The PDK used here is ASAP7 with modified .lib files: the timing, capacitance and power values were changed, while the .lef, .gds and wire RC files are unchanged. All results below are for the modified .lib, and differ from what the original PDK gives.

### src/rtl/input_debouncer_pkg.sv
// Shared defaults, filter-action encoding and sizing helpers for the input debouncer.
package input_debouncer_pkg;

    localparam int DEF_WIDTH      = 21;
    localparam int DEF_TICK_DIV   = 10000;
    localparam int DEF_STABLE_CNT = 4;

    typedef enum logic [1:0] {
        FILT_HOLD,
        FILT_CLEAR,
        FILT_COUNT,
        FILT_ACCEPT
    } filt_action_e;

    // Counter width for a modulus n; a single bit even when n is 1.
    function automatic int cnt_width(input int n);
        return (n <= 1) ? 1 : $clog2(n);
    endfunction

    function automatic filt_action_e filt_action(input logic tick,
                                                 input logic differs,
                                                 input logic at_limit);
        if (!tick)    return FILT_HOLD;
        if (!differs) return FILT_CLEAR;
        if (at_limit) return FILT_ACCEPT;
        return FILT_COUNT;
    endfunction

endpackage

### src/rtl/input_debouncer_debounce_bit.sv
// One input bit: 2-FF synchronizer, tick-paced stability counter, debounced level
// and registered rise/fall pulses.
module debounce_bit
    import input_debouncer_pkg::*;
#(
    parameter int STABLE_CNT = DEF_STABLE_CNT
) (
    input  logic clk,
    input  logic reset,
    input  logic tick,
    input  logic din,
    output logic dout,
    output logic rise,
    output logic fall
);

    localparam int            CW      = cnt_width(STABLE_CNT);
    localparam logic [CW-1:0] CNT_MAX = CW'(STABLE_CNT - 1);

    logic          s1_q, s2_q;
    logic          dout_q, dout_d;
    logic          rise_q, rise_d;
    logic          fall_q, fall_d;
    logic [CW-1:0] cnt_q, cnt_d;
    filt_action_e  act;

    always_comb begin
        // NOTE: every output of this block gets a default first, so no path leaves one unassigned and no latch is inferred.
        cnt_d  = cnt_q;
        dout_d = dout_q;
        rise_d = 1'b0;
        fall_d = 1'b0;
        act    = filt_action(tick, s2_q != dout_q, cnt_q == CNT_MAX);
        case (act)
            FILT_CLEAR:  cnt_d = '0;
            FILT_COUNT:  cnt_d = cnt_q + CW'(1);
            FILT_ACCEPT: begin
                cnt_d  = '0;
                dout_d = s2_q;
                rise_d = s2_q;
                fall_d = ~s2_q;
            end
            default: ;
        endcase
    end

    always_ff @(posedge clk or negedge reset) begin
        if (!reset) begin
            s1_q   <= 1'b0;
            s2_q   <= 1'b0;
            cnt_q  <= '0;
            dout_q <= 1'b0;
            rise_q <= 1'b0;
            fall_q <= 1'b0;
        end else begin
            // NOTE: non-blocking assignments so s2_q samples the old s1_q, giving a true two-stage synchronizer.
            s1_q   <= din;
            s2_q   <= s1_q;
            cnt_q  <= cnt_d;
            dout_q <= dout_d;
            rise_q <= rise_d;
            fall_q <= fall_d;
        end
    end

    assign dout = dout_q;
    assign rise = rise_q;
    assign fall = fall_q;

endmodule

### src/rtl/input_debouncer.sv
// Debounces WIDTH raw board inputs on a shared sample tick; produces clean levels,
// per-bit rise/fall pulses and a combined change strobe.
module input_debouncer
    import input_debouncer_pkg::*;
#(
    parameter int WIDTH      = DEF_WIDTH,
    parameter int TICK_DIV   = DEF_TICK_DIV,
    parameter int STABLE_CNT = DEF_STABLE_CNT
) (
    input  logic             clk,
    input  logic             reset,
    input  logic [WIDTH-1:0] din,
    output logic [WIDTH-1:0] dout,
    output logic [WIDTH-1:0] rise,
    output logic [WIDTH-1:0] fall,
    output logic             changed,
    output logic             tick
);

    localparam int            PW       = cnt_width(TICK_DIV);
    localparam logic [PW-1:0] PCNT_MAX = PW'(TICK_DIV - 1);

    logic [PW-1:0] pcnt_q, pcnt_d;

    // With TICK_DIV of 1 the counter is pinned at 0 and tick stays high.
    always_comb begin
        pcnt_d = (pcnt_q == PCNT_MAX) ? '0 : pcnt_q + PW'(1);
    end

    always_ff @(posedge clk or negedge reset) begin
        if (!reset) pcnt_q <= '0;
        else        pcnt_q <= pcnt_d;
    end

    assign tick = (pcnt_q == PCNT_MAX);

    for (genvar i = 0; i < WIDTH; i++) begin : g_bit
        debounce_bit #(
            .STABLE_CNT(STABLE_CNT)
        ) u_bit (
            .clk  (clk),
            .reset(reset),
            .tick (tick),
            .din  (din[i]),
            .dout (dout[i]),
            .rise (rise[i]),
            .fall (fall[i])
        );
    end

    assign changed = |(rise | fall);

endmodule

### config.mk
export PLATFORM = asap7
export DESIGN_NAME = input_debouncer
export DESIGN_NICKNAME = d
export VERILOG_FILES = /design/src/rtl/input_debouncer_pkg.sv /design/src/rtl/input_debouncer_debounce_bit.sv /design/src/rtl/input_debouncer.sv
export SDC_FILE = /design/constraint.sdc
export NUM_CORES = 1
export LEC_CHECK = 0
export BUFFER_PORTS_ARGS = -buffer_cell BUFx2_ASAP7_75t_R
export CAP_MARGIN = 20
export CORE_UTILIZATION = 45
export CORNER = TC
export DETAILED_ROUTE_END_ITERATION = 8
export HOLD_SLACK_MARGIN = 6.0
export PLACE_DENSITY = 0.72
export SETUP_SLACK_MARGIN = 30.0
export SYNTH_ARGS = -nofsm -noshare
export SYNTH_HDL_FRONTEND = slang
export SYNTH_SLANG_ARGS = --single-unit
export TC_NLDM_LIB_FILES = /design/modified/asap7sc7p5t_AO_RVT_TT_nldm_211120.lib /design/modified/asap7sc7p5t_INVBUF_RVT_TT_nldm_220122.lib /design/modified/asap7sc7p5t_OA_RVT_TT_nldm_211120.lib /design/modified/asap7sc7p5t_SIMPLE_RVT_TT_nldm_211120.lib /design/modified/asap7sc7p5t_SEQ_RVT_TT_nldm_220123.lib
### constraint.sdc
# times in ps, capacitances in fF
create_clock -name clk -period 330 [get_ports clk]
set_input_delay 82.5 -clock clk [delete_from_list [all_inputs] [get_ports clk]]
set_output_delay 82.5 -clock clk [all_outputs]
set_load 0.5 [all_outputs]
### asap7_excerpts/config.mk
# From asap7/config.mk (excerpt)
# The design's config.mk overrides what is set with ?=.
export DONT_USE_CELLS          = *x1p*_ASAP7* *xp*_ASAP7*
export DONT_USE_CELLS          += SDF* ICG*
export IO_PLACER_H             ?= M4
export IO_PLACER_V             ?= M5
export MIN_ROUTING_LAYER       ?= M2
export MIN_CLK_ROUTING_LAYER   ?= M4
export MAX_ROUTING_LAYER       ?= M7
### asap7_excerpts/tech.lef
# From asap7/lef/asap7_tech_1x_201209.lef (excerpt)
LAYER M1
  TYPE ROUTING ;
  DIRECTION VERTICAL ;
  PITCH 0.036 ;
  WIDTH 0.018 ;
END M1
LAYER M2
  TYPE ROUTING ;
  DIRECTION HORIZONTAL ;
  WIDTH 0.018 ;
  PITCH 0.045 0.036 ;
END M2
LAYER M3
  TYPE ROUTING ;
  DIRECTION VERTICAL ;
  PITCH 0.036 ;
  WIDTH 0.018 ;
END M3
LAYER M4
  TYPE ROUTING ;
  DIRECTION HORIZONTAL ;
  PITCH 0.048 ;
  WIDTH 0.024 ;
END M4
LAYER M5
  TYPE ROUTING ;
  DIRECTION VERTICAL ;
  PITCH 0.048 ;
  WIDTH 0.024 ;
END M5
LAYER M6
  TYPE ROUTING ;
  DIRECTION HORIZONTAL ;
  PITCH 0.064 ;
  WIDTH 0.032 ;
END M6
LAYER M7
  TYPE ROUTING ;
  DIRECTION VERTICAL ;
  PITCH 0.064 ;
  WIDTH 0.032 ;
  TYPE ROUTING ;
  DIRECTION VERTICAL ;
END M7
# From asap7/lef/asap7sc7p5t_28_R_1x_220121a.lef (excerpt)
SITE asap7sc7p5t
  CLASS CORE ;
  SIZE 0.054 BY 0.270 ;
END asap7sc7p5t
### asap7_excerpts/setRC.tcl
# From asap7/setRC.tcl (excerpt)
# Resistance in kohm and capacitance in fF, per um of wire. Final timing uses extracted values instead.
set_layer_rc -layer M2 -resistance 4.62311E-02 -capacitance 1.84542E-01
set_layer_rc -layer M3 -resistance 3.63251E-02 -capacitance 1.53955E-01
set_layer_rc -layer M4 -resistance 2.03083E-02 -capacitance 1.89434E-01
set_layer_rc -layer M5 -resistance 1.93005E-02 -capacitance 1.71593E-01
set_layer_rc -layer M6 -resistance 1.18619E-02 -capacitance 1.76146E-01
set_layer_rc -layer M7 -resistance 1.25311E-02 -capacitance 1.47030E-01
set_wire_rc -signal -resistance 3.23151E-02 -capacitance 1.73323E-01
set_wire_rc -clock -resistance 5.13971E-02 -capacitance 1.44549E-01
### asap7_excerpts/modified/cells.lib
/* modified .lib: these are not the original PDK's values */
/* Excerpt of the modified library that the flow read. It holds, for a selection of cell families,
   the type with the most instances after synthesis of the first run. It also covers part of the
   worst setup path after layout of the first run. Delay tables are given for some arcs of that
   path, cut to the rows and columns near its slews and loads. The other tables are samples, cut to
   their first index points. All files have the units and conditions of the first. Everything else
   is left out. */
/* /design/modified/asap7sc7p5t_AO_RVT_TT_nldm_211120.lib (modified) */
library (asap7sc7p5t_AO_RVT_TT_nldm_211120) {
  delay_model : table_lookup;
  capacitive_load_unit (1,ff);
  leakage_power_unit : "1pW";
  time_unit : "1ps";
  voltage_unit : "1V";
  input_threshold_pct_fall : 50;
  input_threshold_pct_rise : 50;
  nom_voltage : 0.7;
  output_threshold_pct_fall : 50;
  output_threshold_pct_rise : 50;
  slew_lower_threshold_pct_fall : 10;
  slew_lower_threshold_pct_rise : 10;
  slew_upper_threshold_pct_fall : 90;
  slew_upper_threshold_pct_rise : 90;
  lu_table_template (delay_template_7x7_x1) {
    variable_1 : input_net_transition;
    variable_2 : total_output_net_capacitance;
  }
  cell (AO21x1_ASAP7_75t_R) {
    area : 0.08748;
    leakage_power () {
      value : 94.6397;
    }
    pin (Y) {
      direction : output;
      function : "(A1 * A2) + (B)";
      timing () {
        related_pin : "A1";
        timing_sense : positive_unate;
        timing_type : combinational;
        cell_rise (delay_template_7x7_x1) {
          index_1 ("5, 10, 20");
          index_2 ("0.72, 1.44");
          values ( \
            "17.5016, 20.9368", \
            "18.6646, 22.098", \
            "20.8007, 24.2378" \
          );
        }
      }
    }
    pin (A1) {
      direction : input;
      capacitance : 0.43926;
    }
    pin (A2) {
      direction : input;
      capacitance : 0.450316;
    }
    pin (B) {
      direction : input;
      capacitance : 0.450882;
    }
  }
}
/* /design/modified/asap7sc7p5t_INVBUF_RVT_TT_nldm_220122.lib (modified) */
library (asap7sc7p5t_INVBUF_RVT_TT_nldm_211120) {
  lu_table_template (delay_template_7x7_x1) {
    variable_1 : input_net_transition;
    variable_2 : total_output_net_capacitance;
  }
  power_lut_template (power_template_7x7_x1) {
    variable_1 : input_transition_time;
    variable_2 : total_output_net_capacitance;
  }
  cell (BUFx2_ASAP7_75t_R) {
    area : 0.0729;
    leakage_power () {
      value : 83.2199;
    }
    pin (Y) {
      direction : output;
      function : "A";
      internal_power () {
        related_pin : "A";
        rise_power (power_template_7x7_x1) {
          index_1 ("5, 10");
          index_2 ("1.44, 2.88, 5.76");
          values ( \
            "0.139034, 0.145683, 0.151687", \
            "0.136118, 0.142215, 0.149014" \
          );
        }
      }
    }
    pin (A) {
      direction : input;
      capacitance : 0.486194;
    }
  }
  cell (BUFx3_ASAP7_75t_R) {
    area : 0.08748;
    pin (Y) {
      direction : output;
      function : "A";
      timing () {
        related_pin : "A";
        timing_sense : positive_unate;
        timing_type : combinational;
        cell_fall (delay_template_7x7_x1) {
          index_1 ("5, 10");
          index_2 ("1.44, 2.88");
          values ( \
            "13.3116, 15.0934", \
            "14.6663, 16.4531" \
          );
        }
      }
    }
    pin (A) {
      direction : input;
      capacitance : 0.572927;
    }
  }
  cell (INVx1_ASAP7_75t_R) {
    area : 0.04374;
    leakage_power () {
      value : 36.3227;
    }
    pin (Y) {
      direction : output;
      function : "!A";
      timing () {
        related_pin : "A";
        timing_sense : negative_unate;
        timing_type : combinational;
        cell_rise (delay_template_7x7_x1) {
          index_1 ("5, 10");
          index_2 ("0.72, 1.44");
          values ( \
            "5.18036, 7.38094", \
            "6.52452, 8.71193" \
          );
        }
      }
      internal_power () {
        related_pin : "A";
        rise_power (power_template_7x7_x1) {
          index_1 ("5, 10");
          index_2 ("0.72, 1.44");
          values ( \
            "0.0778086, 0.0798445", \
            "0.0743917, 0.0763123" \
          );
        }
      }
    }
    pin (A) {
      direction : input;
      capacitance : 0.452547;
    }
  }
}
/* /design/modified/asap7sc7p5t_OA_RVT_TT_nldm_211120.lib (modified) */
library (asap7sc7p5t_OA_RVT_TT_nldm_211120) {
  lu_table_template (delay_template_7x7_x1) {
    variable_1 : input_net_transition;
    variable_2 : total_output_net_capacitance;
  }
  cell (OAI21x1_ASAP7_75t_R) {
    area : 0.11664;
    leakage_power () {
      value : 99.4604;
    }
    pin (Y) {
      direction : output;
      function : "(!A1 * !A2) + (!B)";
      timing () {
        related_pin : "A1";
        timing_sense : negative_unate;
        timing_type : combinational;
        cell_rise (delay_template_7x7_x1) {
          index_1 ("5, 10");
          index_2 ("0.72, 1.44, 2.88");
          values ( \
            "7.95533, 10.1497, 14.5046", \
            "9.12342, 11.3398, 15.7222" \
          );
        }
      }
    }
    pin (A1) {
      direction : input;
      capacitance : 0.800928;
    }
    pin (A2) {
      direction : input;
      capacitance : 0.685798;
    }
    pin (B) {
      direction : input;
      capacitance : 0.900497;
    }
  }
}
/* /design/modified/asap7sc7p5t_SIMPLE_RVT_TT_nldm_211120.lib (modified) */
library (asap7sc7p5t_SIMPLE_RVT_TT_nldm_211120) {
  lu_table_template (delay_template_7x7_x1) {
    variable_1 : input_net_transition;
    variable_2 : total_output_net_capacitance;
  }
  cell (AND4x1_ASAP7_75t_R) {
    area : 0.10206;
    pin (Y) {
      direction : output;
      function : "(A * B * C * D)";
      timing () {
        related_pin : "A";
        timing_sense : positive_unate;
        timing_type : combinational;
        cell_rise (delay_template_7x7_x1) {
          index_1 ("10, 20, 40, 80");
          index_2 ("1.44, 2.88");
          values ( \
            "26.9632, 32.8708", \
            "29.1573, 35.0885", \
            "33.6103, 39.546", \
            "39.744, 45.813" \
          );
        }
      }
    }
    pin (A) {
      direction : input;
      capacitance : 0.487588;
    }
    pin (B) {
      direction : input;
      capacitance : 0.453067;
    }
    pin (C) {
      direction : input;
      capacitance : 0.450429;
    }
    pin (D) {
      direction : input;
      capacitance : 0.465579;
    }
  }
  cell (AND5x1_ASAP7_75t_R) {
    area : 0.11664;
    leakage_power () {
      value : 41.1296;
    }
    pin (Y) {
      direction : output;
      function : "(A * B * C * D * E)";
      timing () {
        related_pin : "A";
        timing_sense : positive_unate;
        timing_type : combinational;
        cell_rise (delay_template_7x7_x1) {
          index_1 ("10, 20");
          index_2 ("5.76, 11.52");
          values ( \
            "47.7478, 67.7383", \
            "49.7094, 69.7281" \
          );
        }
      }
    }
    pin (A) {
      direction : input;
      capacitance : 0.422672;
    }
    pin (B) {
      direction : input;
      capacitance : 0.383483;
    }
    pin (C) {
      direction : input;
      capacitance : 0.382722;
    }
    pin (D) {
      direction : input;
      capacitance : 0.383902;
    }
    pin (E) {
      direction : input;
      capacitance : 0.41412;
    }
  }
  cell (NAND2x1_ASAP7_75t_R) {
    area : 0.08748;
    leakage_power () {
      value : 33.7571;
    }
    pin (Y) {
      direction : output;
      function : "(!A) + (!B)";
      timing () {
        related_pin : "A";
        timing_sense : negative_unate;
        timing_type : combinational;
        cell_fall (delay_template_7x7_x1) {
          index_1 ("20, 40");
          index_2 ("0.72, 1.44");
          values ( \
            "9.25393, 11.4326", \
            "11.5035, 14.1889" \
          );
        }
      }
    }
    pin (A) {
      direction : input;
      capacitance : 0.960478;
    }
    pin (B) {
      direction : input;
      capacitance : 0.960621;
    }
  }
  cell (NOR2x1_ASAP7_75t_R) {
    area : 0.08748;
    leakage_power () {
      value : 60.7265;
    }
    pin (Y) {
      direction : output;
      function : "(!A * !B)";
      timing () {
        related_pin : "A";
        timing_sense : negative_unate;
        timing_type : combinational;
        cell_rise (delay_template_7x7_x1) {
          index_1 ("5, 10");
          index_2 ("0.72, 1.44, 2.88");
          values ( \
            "6.83716, 8.90402, 12.9758", \
            "7.94484, 10.028, 14.1209" \
          );
        }
      }
    }
    pin (A) {
      direction : input;
      capacitance : 0.971319;
    }
    pin (B) {
      direction : input;
      capacitance : 0.986665;
    }
  }
  cell (OR4x1_ASAP7_75t_R) {
    area : 0.10206;
    leakage_power () {
      value : 63.0671;
    }
    pin (Y) {
      direction : output;
      function : "(A) + (B) + (C) + (D)";
      timing () {
        related_pin : "A";
        timing_sense : positive_unate;
        timing_type : combinational;
        cell_rise (delay_template_7x7_x1) {
          index_1 ("5, 10");
          index_2 ("0.72, 1.44, 2.88");
          values ( \
            "10.7972, 13.2498, 17.9082", \
            "12.1531, 14.5941, 19.2568" \
          );
        }
      }
    }
    pin (A) {
      direction : input;
      capacitance : 0.548481;
    }
    pin (B) {
      direction : input;
      capacitance : 0.507707;
    }
    pin (C) {
      direction : input;
      capacitance : 0.503955;
    }
    pin (D) {
      direction : input;
      capacitance : 0.521853;
    }
  }
  cell (TIEHIx1_ASAP7_75t_R) {
    area : 0.04374;
    leakage_power () {
      value : 0.648856;
    }
    pin (H) {
      direction : output;
      function : "1";
    }
  }
  cell (XOR2x2_ASAP7_75t_R) {
    area : 0.16038;
    leakage_power () {
      value : 95.718;
    }
    pin (Y) {
      direction : output;
      function : "(A * !B) + (!A * B)";
      timing () {
        related_pin : "A";
        timing_sense : positive_unate;
        timing_type : combinational;
        when : "!B";
        cell_rise (delay_template_7x7_x1) {
          index_1 ("5, 10");
          index_2 ("1.44, 2.88");
          values ( \
            "16.1261, 18.861", \
            "16.9706, 19.7037" \
          );
        }
      }
    }
    pin (A) {
      direction : input;
      capacitance : 0.801128;
    }
    pin (B) {
      direction : input;
      capacitance : 0.845667;
    }
  }
}
/* /design/modified/asap7sc7p5t_SEQ_RVT_TT_nldm_220123.lib (modified) */
library (asap7sc7p5t_SEQ_RVT_TT_nldm_220123) {
  lu_table_template (delay_template_7x7) {
    variable_1 : input_net_transition;
    variable_2 : total_output_net_capacitance;
  }
  power_lut_template (passive_power_template_7x1) {
    variable_1 : input_transition_time;
  }
  cell (DFFASRHQNx1_ASAP7_75t_R) {
    area : 0.37908;
    leakage_power () {
      value : 173.133;
    }
    pin (QN) {
      direction : output;
      function : "IQN";
      timing () {
        related_pin : "CLK";
        timing_sense : non_unate;
        timing_type : rising_edge;
        cell_rise (delay_template_7x7) {
          index_1 ("10, 20, 40");
          index_2 ("1.44, 2.88");
          values ( \
            "42.4828, 48.7132", \
            "44.9449, 51.1685", \
            "49.006, 55.2376" \
          );
        }
      }
    }
    pin (CLK) {
      direction : input;
      capacitance : 0.384206;
      internal_power () {
        when : "(!D * !RESETN * !SETN * !QN)";
        rise_power (passive_power_template_7x1) {
          index_1 ("5, 10, 20");
          values ( \
            "0.250993, 0.248262, 0.243674" \
          );
        }
      }
    }
    pin (D) {
      direction : input;
      capacitance : 0.466194;
    }
    pin (RESETN) {
      direction : input;
      capacitance : 0.614026;
    }
    pin (SETN) {
      direction : input;
      capacitance : 0.895944;
    }
    ff (IQN,IQNN) {
      clear : "!SETN";
      clocked_on : "CLK";
      next_state : "!D";
      preset : "!RESETN";
    }
  }
}
(results with the modified .lib)
# == Use of the excerpt's cells after synthesis of the first run ==
# synth_cells_by_type
cell_type,n,area_um2
DFFASRHQNx1,161,61.032
INVx1,153,6.692
BUFx2,107,7.800
AND5x1,47,5.482
AND4x1,37,3.776
XOR2x2,27,4.330
OR4x1,24,2.449
NOR2x1,23,2.012
AO21x1,22,1.925
OAI21x1,4,0.467
BUFx3,4,0.350
NAND2x1,4,0.350
TIEHIx1,1,0.044
other types (14),144,16.155
all cells,758,112.864

# == Cell delays on the worst setup path of the routed design of the first run ==
# Extracted parasitics: loads include the wires, and delays are computed at the effective capacitance, not at the whole load.
# layout_path_start
path_type,flip-flop to output port
launch_clock_arrival_ps,62.8
# layout_path_arcs
cell_type,arc,edges,input_wire_delay_ps,input_slew_ps,load_cap_fF,arc_delay_ps,t_out_ps
DFFASRHQNx1,CLK->QN,rise->rise,0.0,11.7,2.34,46.6,109.3
AND4x1,A->Y,rise->rise,0.6,25.8,1.48,30.5,140.5
AND5x1,A->Y,rise->rise,0.3,18.2,1.29,33.8,174.6
AND4x1,A->Y,rise->rise,0.2,17.9,2.06,31.1,205.9
NAND2x1,A->Y,rise->fall,0.5,22.7,0.65,9.3,215.7
BUFx3,A->Y,fall->fall,0.1,8.5,0.63,13.3,229.0
# layout_path_end
t_arrival_ps,229.0
t_required_ps,247.5
slack_ps,18.5

(results with the modified .lib)
==> impl_metrics.py, run 1 <==
metrics = {
    "outcome": {
        "outcome": "finished clean",
    },
    "sta": {
        "setup-tns-final_ps": 0,
        "final_hold_viol_count": 0,
        "layout_min_cycle_time_ps": 312,
        "layout_setup_ws_ps": 18.5,
        "min_period_over_period_pct": 94.4,
        "setup_viol": 0,
        "maxSlewViolCount": 0,
        "timing.clock.skew_ps": 4.15,
        "worst_slew_pin_slew_ps": 113,
        "rsz_0062_raised_after_global_routing": "yes",
        "max_freq_mhz": 3210,
        "max_slew_margin_pct": 64.6,
    },
    "logic_synthesis": {
        "synthesis.area_sq_um": 113,
        "yosys_warnings": 1,
        "synthCells": 758,
        "synthDistinctLibCells": 27,
        "synth.largest_area_cell": "DFFASRHQNx1_ASAP7_75t_R",
        "synth.ff_latch_count": 161,
        "yosysTopAreaCellShare_pct": 54.1,
        "synth_seq_area_share_pct": 54.1,
        "post_synth_main_area_contributors": "DFFASRHQNx1_ASAP7_75t_R 54%, BUFx2_ASAP7_75t_R 6.9%, INVx1_ASAP7_75t_R 5.9%, AND5x1_ASAP7_75t_R 4.9%, XOR2x2_ASAP7_75t_R 3.8%",
        "post_synth.cell_area_avg_sq_um": 0.149,
    },
    "routing": {
        "drt_iter0_markers": 195,
        "postRouteWirelength_mm": 2.06,
        "route.detailed.wl_per_inst_um": 1.95,
        "avgViaCountPerCell": 6.87,
        "drcViolationCount": 0,
        "vias": 7259,
        "drt_pass1_iterations": 4,
        "final_antenna_net_count": 0,
    },
    "grt": {
        "grt_start_max_net_pins": 60,
        "track_usage_pct": 7.95,
        "grt.overflow.total": 0,
        "grt_pass1_wl_mm": 3.31,
        "first_global_vias": 6606,
    },
    "floorplanning": {
        "io_pins": 88,
        "die_h_um": 17.8,
        "floorplan.die_area_sq_um": 318,
        "initial_core_util_pct": 45.7,
        "core_region_area_sq_um": 247,
        "die_width_um": 17.8,
        "num_rows": 58,
    },
    "place": {
        "finalWeightedCongestion": 0.547,
        "dpl.hpwl_mm": 1.31,
        "port_buffers": 87,
        "post-place-ws_ps": 47.8,
    },
    "finish": {
        "nNetsFinal": 951,
        "antennaDiodeCount": 0,
        "syn_to_final_growth_pct": 14.6,
        "final_layout_size_suffix_gt1_share_pct": 24.3,
    },
    "clock_network": {
        "clock_path_buffers": 2,
        "clock_sink_count": 161,
        "cts_buffers": 17,
        "tritoncts_clock_tree": "built",
        "cts.root.buffer_cell": "BUFx4_ASAP7_75t_R",
        "hold_buffers": 0,
        "cts_htree_levels": 4,
        "path_clk_slew_ps": 13,
        "worstSkewPairLatency_ps": 64,
    },
    "critical_path": {
        "setup.worst_path.class": "flop to primary output",
        "startpoint_type": "flop",
        "cp.arrival_ps": 229,
        "worstSetupEndpointType": "primary output",
        "crit_path_max_fanout": 2,
        "required_time_of_the_critical_path_ps": 248,
    },
    "pwr": {
        "p_leak_nw": 55.9,
        "vdd_ir_drop_max_mv": 3.15,
        "power.density_nw_per_um2": 6720,
    },
    "min_path": {
        "worstHoldPathType": "input port to flop",
    },
    "flow_run": {
        "max_cap_viol_count": 0,
    },
}
==> where the power goes <==
| part | total, W | internal, W | switching [W] |
|---|---|---|---|
| combinational | 0.0000349 | 0.00000827 | 0.0000266 |
| clock | 0.000490 | 0.000279 | 0.000211 |
| sequential | 0.000344 | 0.000339 | 0.00000512 |
==> cell usage after synthesis <==
library cell             number
AND2x2_ASAP7_75t_R           28
AND3x1_ASAP7_75t_R           22
AND4x1_ASAP7_75t_R           37
AND4x2_ASAP7_75t_R           30
AND5x1_ASAP7_75t_R           47
AO21x1_ASAP7_75t_R           22
AO221x1_ASAP7_75t_R          17
AO32x1_ASAP7_75t_R            4
AOI21x1_ASAP7_75t_R          21
BUFx12f_ASAP7_75t_R           4
BUFx2_ASAP7_75t_R           107
BUFx3_ASAP7_75t_R             4
BUFx4f_ASAP7_75t_R            1
BUFx6f_ASAP7_75t_R            1
DFFASRHQNx1_ASAP7_75t_R     161
INVx1_ASAP7_75t_R           153
INVx4_ASAP7_75t_R             1
NAND2x1_ASAP7_75t_R           4
NOR2x1_ASAP7_75t_R           23
OA211x2_ASAP7_75t_R           1
OAI21x1_ASAP7_75t_R           4
OR2x6_ASAP7_75t_R             1
OR3x1_ASAP7_75t_R            11
OR4x1_ASAP7_75t_R            24
OR5x1_ASAP7_75t_R             2
TIEHIx1_ASAP7_75t_R           1
XOR2x2_ASAP7_75t_R           27
==> area by class of cell <==
cell class / instances / area [sq um]
fillers: 1218 / 118
inverters: 154 / 6.78
clock buffers: 23 / 5.23
multi-input cells: 327 / 35.9
flip-flops and latches: 161 / 61.0
tie cells: 161 / 7.04
repair buffers: 106 / 8.34
clock inverters: 9 / 1.62
well taps: 116 / 3.38
==> final timing paths <==
check	depth (start not counted)	slack, ps	endpoint	start
min in group asynchronous	1	30	g_bit[19].u_bit.cnt_q[0]	reset
max in group asynchronous	2	219	g_bit[1].u_bit.cnt_q[1]	reset
setup / recovery	5	18	changed	g_bit[10].u_bit.rise
hold reg to reg	1	29	g_bit[9].u_bit.s2_q	g_bit[9].u_bit.s1_q
hold / removal	1	20	g_bit[17].u_bit.s1_q	din[17]
setup reg to reg	7	73	g_bit[14].u_bit.cnt_q[0]	pcnt_q[1]
==> registers in the layout, indices dropped and copies added, names as in the netlist <==
signal	count
g_bit.u_bit.s2_q	21
g_bit.u_bit.dout	21
pcnt_q	14
g_bit.u_bit.fall	21
g_bit.u_bit.s1_q	21
g_bit.u_bit.rise	21
g_bit.u_bit.cnt_q	42
==> cells in the final DEF (no fill, tap or decap), types with 2 or more instances in the layout <==
cell | synthesis | final
BUFx6f_ASAP7_75t_R | 1 | 5
BUFx3_ASAP7_75t_R | 4 | 17
NAND2x1_ASAP7_75t_R | 4 | 4
AND4x1_ASAP7_75t_R | 37 | 37
INVx5_ASAP7_75t_R | 0 | 3
AO221x1_ASAP7_75t_R | 17 | 17
AND2x2_ASAP7_75t_R | 28 | 28
AO21x1_ASAP7_75t_R | 22 | 22
AO32x1_ASAP7_75t_R | 4 | 4
TIEHIx1_ASAP7_75t_R | 1 | 161
OR5x1_ASAP7_75t_R | 2 | 2
INVx4_ASAP7_75t_R | 1 | 3
OR2x2_ASAP7_75t_R | 0 | 2
INVx1_ASAP7_75t_R | 153 | 153
XOR2x2_ASAP7_75t_R | 27 | 27
BUFx2_ASAP7_75t_R | 107 | 84
AND3x1_ASAP7_75t_R | 22 | 22
NOR2x1_ASAP7_75t_R | 23 | 23
CKINVDCx5p33_ASAP7_75t_R | 0 | 2
OR4x1_ASAP7_75t_R | 24 | 24
AOI21x1_ASAP7_75t_R | 21 | 21
OR3x1_ASAP7_75t_R | 11 | 11
OAI21x1_ASAP7_75t_R | 4 | 4
BUFx8_ASAP7_75t_R | 0 | 2
AND4x2_ASAP7_75t_R | 30 | 30
AND5x1_ASAP7_75t_R | 47 | 46
DFFASRHQNx1_ASAP7_75t_R | 161 | 161
BUFx10_ASAP7_75t_R | 0 | 17
BUFx24_ASAP7_75t_R | 0 | 3
==> logic make-up after synthesis <==
group / count (synthesis) / share of synthesized area (%)
compound gates: 69 / 7.00
xor+xnor: 27 / 3.84
buf+inv: 271 / 14.4
flops: 161 / 54.1
other cells: 1 / 0.0388
simple gates: 229 / 20.7
==> critical path, stage by stage (launching register included) <==
cell and delay (ps):
DFFASRHQNx1_ASAP7_75t_R 47, AND4x1_ASAP7_75t_R 31, AND5x1_ASAP7_75t_R 34, AND4x1_ASAP7_75t_R 31
NAND2x1_ASAP7_75t_R 9, BUFx3_ASAP7_75t_R 13
==> layer usage <==
metal	global-route usage, %	part of all wire, %	up-vias	wire [um]
M1	-	-	2668	-
M2	18.1	36	4049	736
M3	16.5	52	475	1060
M4	2.70	11	67	217
M5	1.75	2.1	0	43
M6	0	0	0	0
M7	0	0	-	0
==> stage by stage <==
stage	hold slack [ps]	utilization, %	instances	instance area [sq um]	power, W
floorplan	32.2	-	918	120	0.000368
global placement	32.4	49.1	1014	121	0.000384
detailed placement	32.4	49.1	1014	121	0.000385
CTS	18.1	52.2	1053	129	0.000874
global route	15.5	52.4	1057	129	0.000898
finish	20.2	52.4	1057	129	0.000869
==> timing repair <==
item	CTS	global route
gates resized for setup	2	2
setup endpoints to repair	2	2
pin swaps	8	3
endpoints found under the hold margin	0	0
setup buffers	5	4
gates cloned	2	0
Power figures use the tool's default switching activity.
==> run 2: changes to the inputs <==
--- a/constraint.sdc
+++ b/constraint.sdc
@@ -4,2 +4,2 @@
 set_output_delay 82.5 -clock clk [all_outputs]
-set_load 0.5 [all_outputs]
+set_load 10 [all_outputs]
(results with the modified .lib)
==> impl_metrics.py, run 2 (synthesized netlist as in run 1, its figures left out) <==
metrics = {
    "routing": {
        "route.detailed.wl_per_inst_um": 1.94,
        "drt_iter0_markers": 194,
        "drt_pass1_iterations": 4,
        "final_antenna_net_count": 0,
        "drcViolationCount": 0,
        "avgViaCountPerCell": 6.91,
        "vias": 7301,
        "postRouteWirelength_mm": 2.05,
    },
    "finish": {
        "largest-register": "g_bit.u_bit.cnt_q",
        "antennaDiodeCount": 0,
        "largest_reg_flops": 42,
        "final_layout_size_suffix_gt1_share_pct": 24.1,
        "nNetsFinal": 951,
        "final.fill_count": 1238,
        "final_cell_mix": "161 x DFFASRHQNx1_ASAP7_75t_R, 161 x TIEHIx1_ASAP7_75t_R, 154 x INVx1_ASAP7_75t_R",
        "post-route-cell-area_sq_um": 128,
        "syn_to_final_growth_pct": 13.7,
        "final_core_utilization_pct": 52.0,
    },
    "place": {
        "placed_area_sq_um": 121,
        "finalWeightedCongestion": 0.543,
        "dpl.hpwl_mm": 1.35,
        "port_buffers": 87,
    },
    "floorplanning": {
        "num_rows": 58,
        "core_region_area_sq_um": 247,
        "io_pins": 88,
        "die_width_um": 17.8,
        "die_h_um": 17.8,
        "initial_core_util_pct": 45.7,
        "floorplan.die_area_sq_um": 318,
    },
    "sta": {
        "setup-tns-final_ps": 0,
        "layout_min_cycle_time_ps": 319,
        "setup_viol": 0,
        "timing.clock.skew_ps": 4.56,
        "min_period_over_period_pct": 96.7,
        "hold_slack_ps": 20.1,
        "final_hold_viol_count": 0,
        "rsz_0062_raised_after_global_routing": "yes",
        "max_slew_margin_pct": 56.2,
        "worst_slew_pin_slew_ps": 140,
        "maxSlewViolCount": 0,
        "max_freq_mhz": 3130,
    },
    "min_path": {
        "worstHoldPathType": "input port to flop",
        "hold_depth": 1,
        "min_from": "din[14]",
        "hold_path_end": "g_bit[14].u_bit.s1_q",
    },
    "clock_network": {
        "clock_path_buffers": 2,
        "cts.root.buffer_cell": "BUFx4_ASAP7_75t_R",
        "hold_buffers": 0,
        "cts_htree_levels": 4,
        "cts_buffers": 17,
        "clock_sink_count": 161,
        "path_clk_slew_ps": 13,
        "worstSkewPairLatency_ps": 64,
        "tritoncts_clock_tree": "built",
    },
    "grt": {
        "track_usage_pct": 7.91,
        "first_global_vias": 6616,
        "grt_start_max_net_pins": 53,
        "grt_pass1_wl_mm": 3.29,
        "grt.overflow.total": 0,
    },
    "pwr": {
        "power.density_nw_per_um2": 6260,
        "vdd_ir_drop_max_mv": 3.24,
        "total_power_w": 0.000804,
        "p_leak_nw": 55.3,
    },
    "flow_run": {
        "max_cap_viol_count": 0,
    },
    "critical_path": {
        "r2r_cells": 6,
        "cp.arrival_ps": 237,
        "reg2reg_setup_slack_ps": 73,
        "setup.worst_path.class": "flop to primary output",
        "startpoint_type": "flop",
        "reg2reg_to": "g_bit[2].u_bit.cnt_q[1]",
        "critPathMostFrequentCell": "AND4x1_ASAP7_75t_R",
        "crit_path_max_incr_delay_ps": 46,
        "crit_path_max_fanout": 2,
        "worstSetupEndpointType": "primary output",
        "required_time_of_the_critical_path_ps": 248,
        "r2r_start": "pcnt_q[2]",
        "crit_chain": "AND4x1, AND5x1, AND4x1, NAND2x1, BUFx6f",
        "slowest_stage": "DFFASRHQNx1_ASAP7_75t_R",
    },
    "outcome": {
        "outcome": "finished clean",
    },
}
==> run 2: cell types whose count changed in the layout (fill, tap and decap cells not counted), sizes merged <==
cell / change
INV: +3
CKINVDC: -1
BUF: -3
==> run 2: final cells by class <==
type                    instances  area [sq um]  area share, %
flip-flops and latches        161          61.0           47.5
multi-input cells             327          35.9           28.0
repair buffers                106          8.57           6.68
tie cells                     161          7.04           5.49
inverters                     154          6.78           5.28
clock buffers                  20          4.18           3.26
well taps                     116          3.38           2.64
clock inverters                11          1.47           1.15
==> run 2: stage by stage <==
step	cells	setup WS (ps)
floorplan	918	48.8
global placement	1016	39.3
detailed placement	1016	39.0
CTS	1055	10.2
global route	1056	3.84
finish	1056	10.9
==> run 2: layer usage <==
metal	part of all wire [%]	wire, um	GRT usage (%)
M7	0	0	0
M6	0	0	0
M5	2.6	54	1.94
M4	11	218	2.50
M3	51	1050	16.4
M2	35	720	18.0
==> run 2: timing repair <==
item                                    in CTS  in global routing
pin swaps                                    8                  2
setup buffers                                6                  1
gates resized for setup                      6                  2
gates cloned                                 2                  0
endpoints found under the setup margin       2                  2
==> run 2: worst max-delay path by stage <==
| stage | slack [ps] | cells after the start | startpoint | to |
|---|---|---|---|---|
| after detailed placement | 39 | 5 | pcnt_q[0] | tick |
| after CTS | 10 | 5 | g_bit[10].u_bit.rise | changed |
| after floorplan | 49 | 6 | pcnt_q[0] | tick |
| after global routing | 4 | 5 | g_bit[10].u_bit.rise | changed |
| after global placement | 39 | 5 | pcnt_q[0] | tick |
| final | 11 | 5 | g_bit[10].u_bit.rise | changed |
==> run 2: report_power, final <==
group	internal, W	switching, W	leakage, nW
clock network	0.000223	0.000202	4.74
registers	0.000339	0.00000509	14.7
logic	0.00000828	0.0000265	35.9
total	0.000570	0.000234	55.3
==> run 2: worst max-delay path, delay by kind of cell (launching register included) <==
kind | cells | cell delay, ps
AND/OR/NAND/NOR | 4 | 107
buffers and inverters | 1 | 18
flip-flops | 1 | 46
==> run 3: changes to the inputs <==
RECOVER_POWER = 25   (was not set)
(results with the modified .lib)
==> impl_metrics.py, run 3 (synthesized netlist as in run 1, its figures left out) <==
metrics = {
    "sta": {
        "max_slew_margin_pct": 44.6,
        "layout_min_cycle_time_ps": 319,
        "setup-tns-final_ps": 0,
        "final_hold_viol_count": 0,
        "maxSlewViolCount": 0,
        "timing.clock.skew_ps": 4.37,
        "setup_viol": 0,
        "max_freq_mhz": 3130,
        "rsz_0062_raised_after_global_routing": "yes",
        "worst_slew_pin_slew_ps": 177,
        "min_period_over_period_pct": 96.7,
    },
    "routing": {
        "vias": 7318,
        "final_antenna_net_count": 0,
        "drcViolationCount": 0,
        "postRouteWirelength_mm": 2.04,
        "drt_iter0_markers": 208,
        "dr_wl_m4_um": 227,
        "drt-m2-wl_um": 713,
        "drt_pass1_iterations": 4,
        "route.detailed.wl_per_inst_um": 1.94,
        "m3_wirelength_mm": 1.05,
        "avgViaCountPerCell": 6.93,
    },
    "clock_network": {
        "worstSkewPairLatency_ps": 64,
        "path_clk_slew_ps": 13,
        "tritoncts_clock_tree": "built",
        "cts.root.buffer_cell": "BUFx4_ASAP7_75t_R",
        "hold_buffers": 0,
        "clock_path_buffers": 2,
        "clock_sink_count": 161,
        "cts_buffers": 17,
        "cts_htree_levels": 4,
    },
    "finish": {
        "largest-register": "g_bit.u_bit.cnt_q",
        "ff_latch_area_sq_um": 61.0,
        "final.fill_count": 1241,
        "largest_reg_flops": 42,
        "final_cell_mix": "161 x DFFASRHQNx1_ASAP7_75t_R, 161 x TIEHIx1_ASAP7_75t_R, 154 x INVx1_ASAP7_75t_R",
        "nNetsFinal": 951,
        "final_core_utilization_pct": 51.9,
        "final_layout_size_suffix_gt1_share_pct": 24.1,
        "multi_input_gate_area_in_the_final_layout_sq_um": 35.9,
        "post-route-cell-area_sq_um": 128,
        "layoutNonFillerInstCount": 1056,
        "antennaDiodeCount": 0,
        "syn_to_final_growth_pct": 13.6,
    },
    "grt": {
        "grt.overflow.total": 0,
        "grt_start_max_net_pins": 53,
        "track_usage_pct": 7.91,
        "first_global_vias": 6616,
        "grt_pass1_wl_mm": 3.29,
    },
    "pwr": {
        "power.density_nw_per_um2": 6260,
        "p_leak_nw": 55.2,
        "total_power_w": 0.000803,
        "vdd_ir_drop_max_mv": 3.22,
    },
    "critical_path": {
        "startpoint_type": "flop",
        "setup.worst_path.class": "flop to primary output",
        "reg2reg_setup_slack_ps": 72,
        "worstSetupEndpointType": "primary output",
        "r2r_cells": 6,
        "crit_path_max_fanout": 2,
        "required_time_of_the_critical_path_ps": 248,
        "r2r_start": "pcnt_q[2]",
        "reg2reg_to": "g_bit[6].u_bit.fall",
        "cp.arrival_ps": 237,
        "cp-endpoint": "changed",
        "setup.worst_path.start": "g_bit[10].u_bit.rise",
    },
    "floorplanning": {
        "core_region_area_sq_um": 247,
        "die_h_um": 17.8,
        "num_rows": 58,
        "die_width_um": 17.8,
        "io_pins": 88,
        "initial_core_util_pct": 45.7,
        "floorplan.die_area_sq_um": 318,
    },
    "min_path": {
        "worstHoldPathType": "input port to flop",
    },
    "place": {
        "port_buffers": 87,
        "placed_area_sq_um": 121,
        "dpl.hpwl_mm": 1.35,
        "numPlacedInstances": 1016,
        "finalWeightedCongestion": 0.543,
    },
    "flow_run": {
        "max_cap_viol_count": 0,
    },
    "outcome": {
        "outcome": "finished clean",
    },
}
==> run 3: changes by cell type in the layout (fill, tap and decap cells not counted) <==
cell,previous run,this run
BUFx6f_ASAP7_75t_R,6,5
BUFx3_ASAP7_75t_R,15,13
BUFx2_ASAP7_75t_R,84,87
==> run 3: power breakdown <==
part            total, W  switching, W  internal, W  leakage [nW]
Clock           0.000425      0.000202     0.000223          4.74
Sequential      0.000344    0.00000508     0.000339          14.7
Combinational  0.0000345     0.0000265   0.00000802          35.8
Total           0.000803      0.000234     0.000569          55.2
==> run 3: metrics by stage <==
step,worst slack [ps],hold WS [ps]
5_1_grt,3.84,15.5
3_3_place_gp,39.3,32.3
3_5_place_dp,39.0,32.5
4_1_cts,10.2,18.6
2_1_floorplan,48.8,32.2
6_report,10.9,20.1
==> run 3: how the worst min path moves through the flow <==
| stage | slack (ps) | endpoint | depth (start not counted) | startpoint |
|---|---|---|---|---|
| 2_1_floorplan | 32 | g_bit[0].u_bit.s2_q | 1 | g_bit[0].u_bit.s1_q |
| 3_3_place_gp | 32 | g_bit[14].u_bit.s2_q | 1 | g_bit[14].u_bit.s1_q |
| 3_5_place_dp | 32 | g_bit[10].u_bit.s2_q | 1 | g_bit[10].u_bit.s1_q |
| 4_1_cts | 19 | g_bit[18].u_bit.s1_q | 1 | din[18] |
| 5_1_grt | 16 | g_bit[18].u_bit.s1_q | 1 | din[18] |
| 6_report | 20 | g_bit[14].u_bit.s1_q | 1 | din[14] |
==> run 3: area by class of cell <==
class,count,area share (%)
clock buffer,20,3.26
clock inverter,11,1.15
inverter,154,5.29
multi-input combinational,327,28.0
sequential,161,47.6
tap,116,2.64
tie,161,5.49
timing repair buffer,106,6.60
==> run 3: metal layers <==
layer | vias to the layer above | track usage (%) | share of wire, %
M2 | 4054 | 18.0 | 35
M4 | 69 | 2.50 | 11
M6 | 0 | 0 | 0
M3 | 528 | 16.4 | 51
M1 | 2667 | - | -
M5 | 0 | 1.94 | 2.6
M7 | - | 0 | 0
==> run 3: worst max-delay path, cell delays in order (launching register included) <==
cell and delay (ps):
DFFASRHQNx1_ASAP7_75t_R 46, AND4x1_ASAP7_75t_R 30, AND5x1_ASAP7_75t_R 34, AND4x1_ASAP7_75t_R 32, NAND2x1_ASAP7_75t_R 11, BUFx6f_ASAP7_75t_R 18
==> run 3: repair_timing <==
item,4_1_cts,5_1_grt
setup buffers,6,1
pin swaps,8,2
gates resized for setup,6,2
endpoints found under the setup margin,2,2
gates cloned,2,0
hold endpoints to repair,0,0
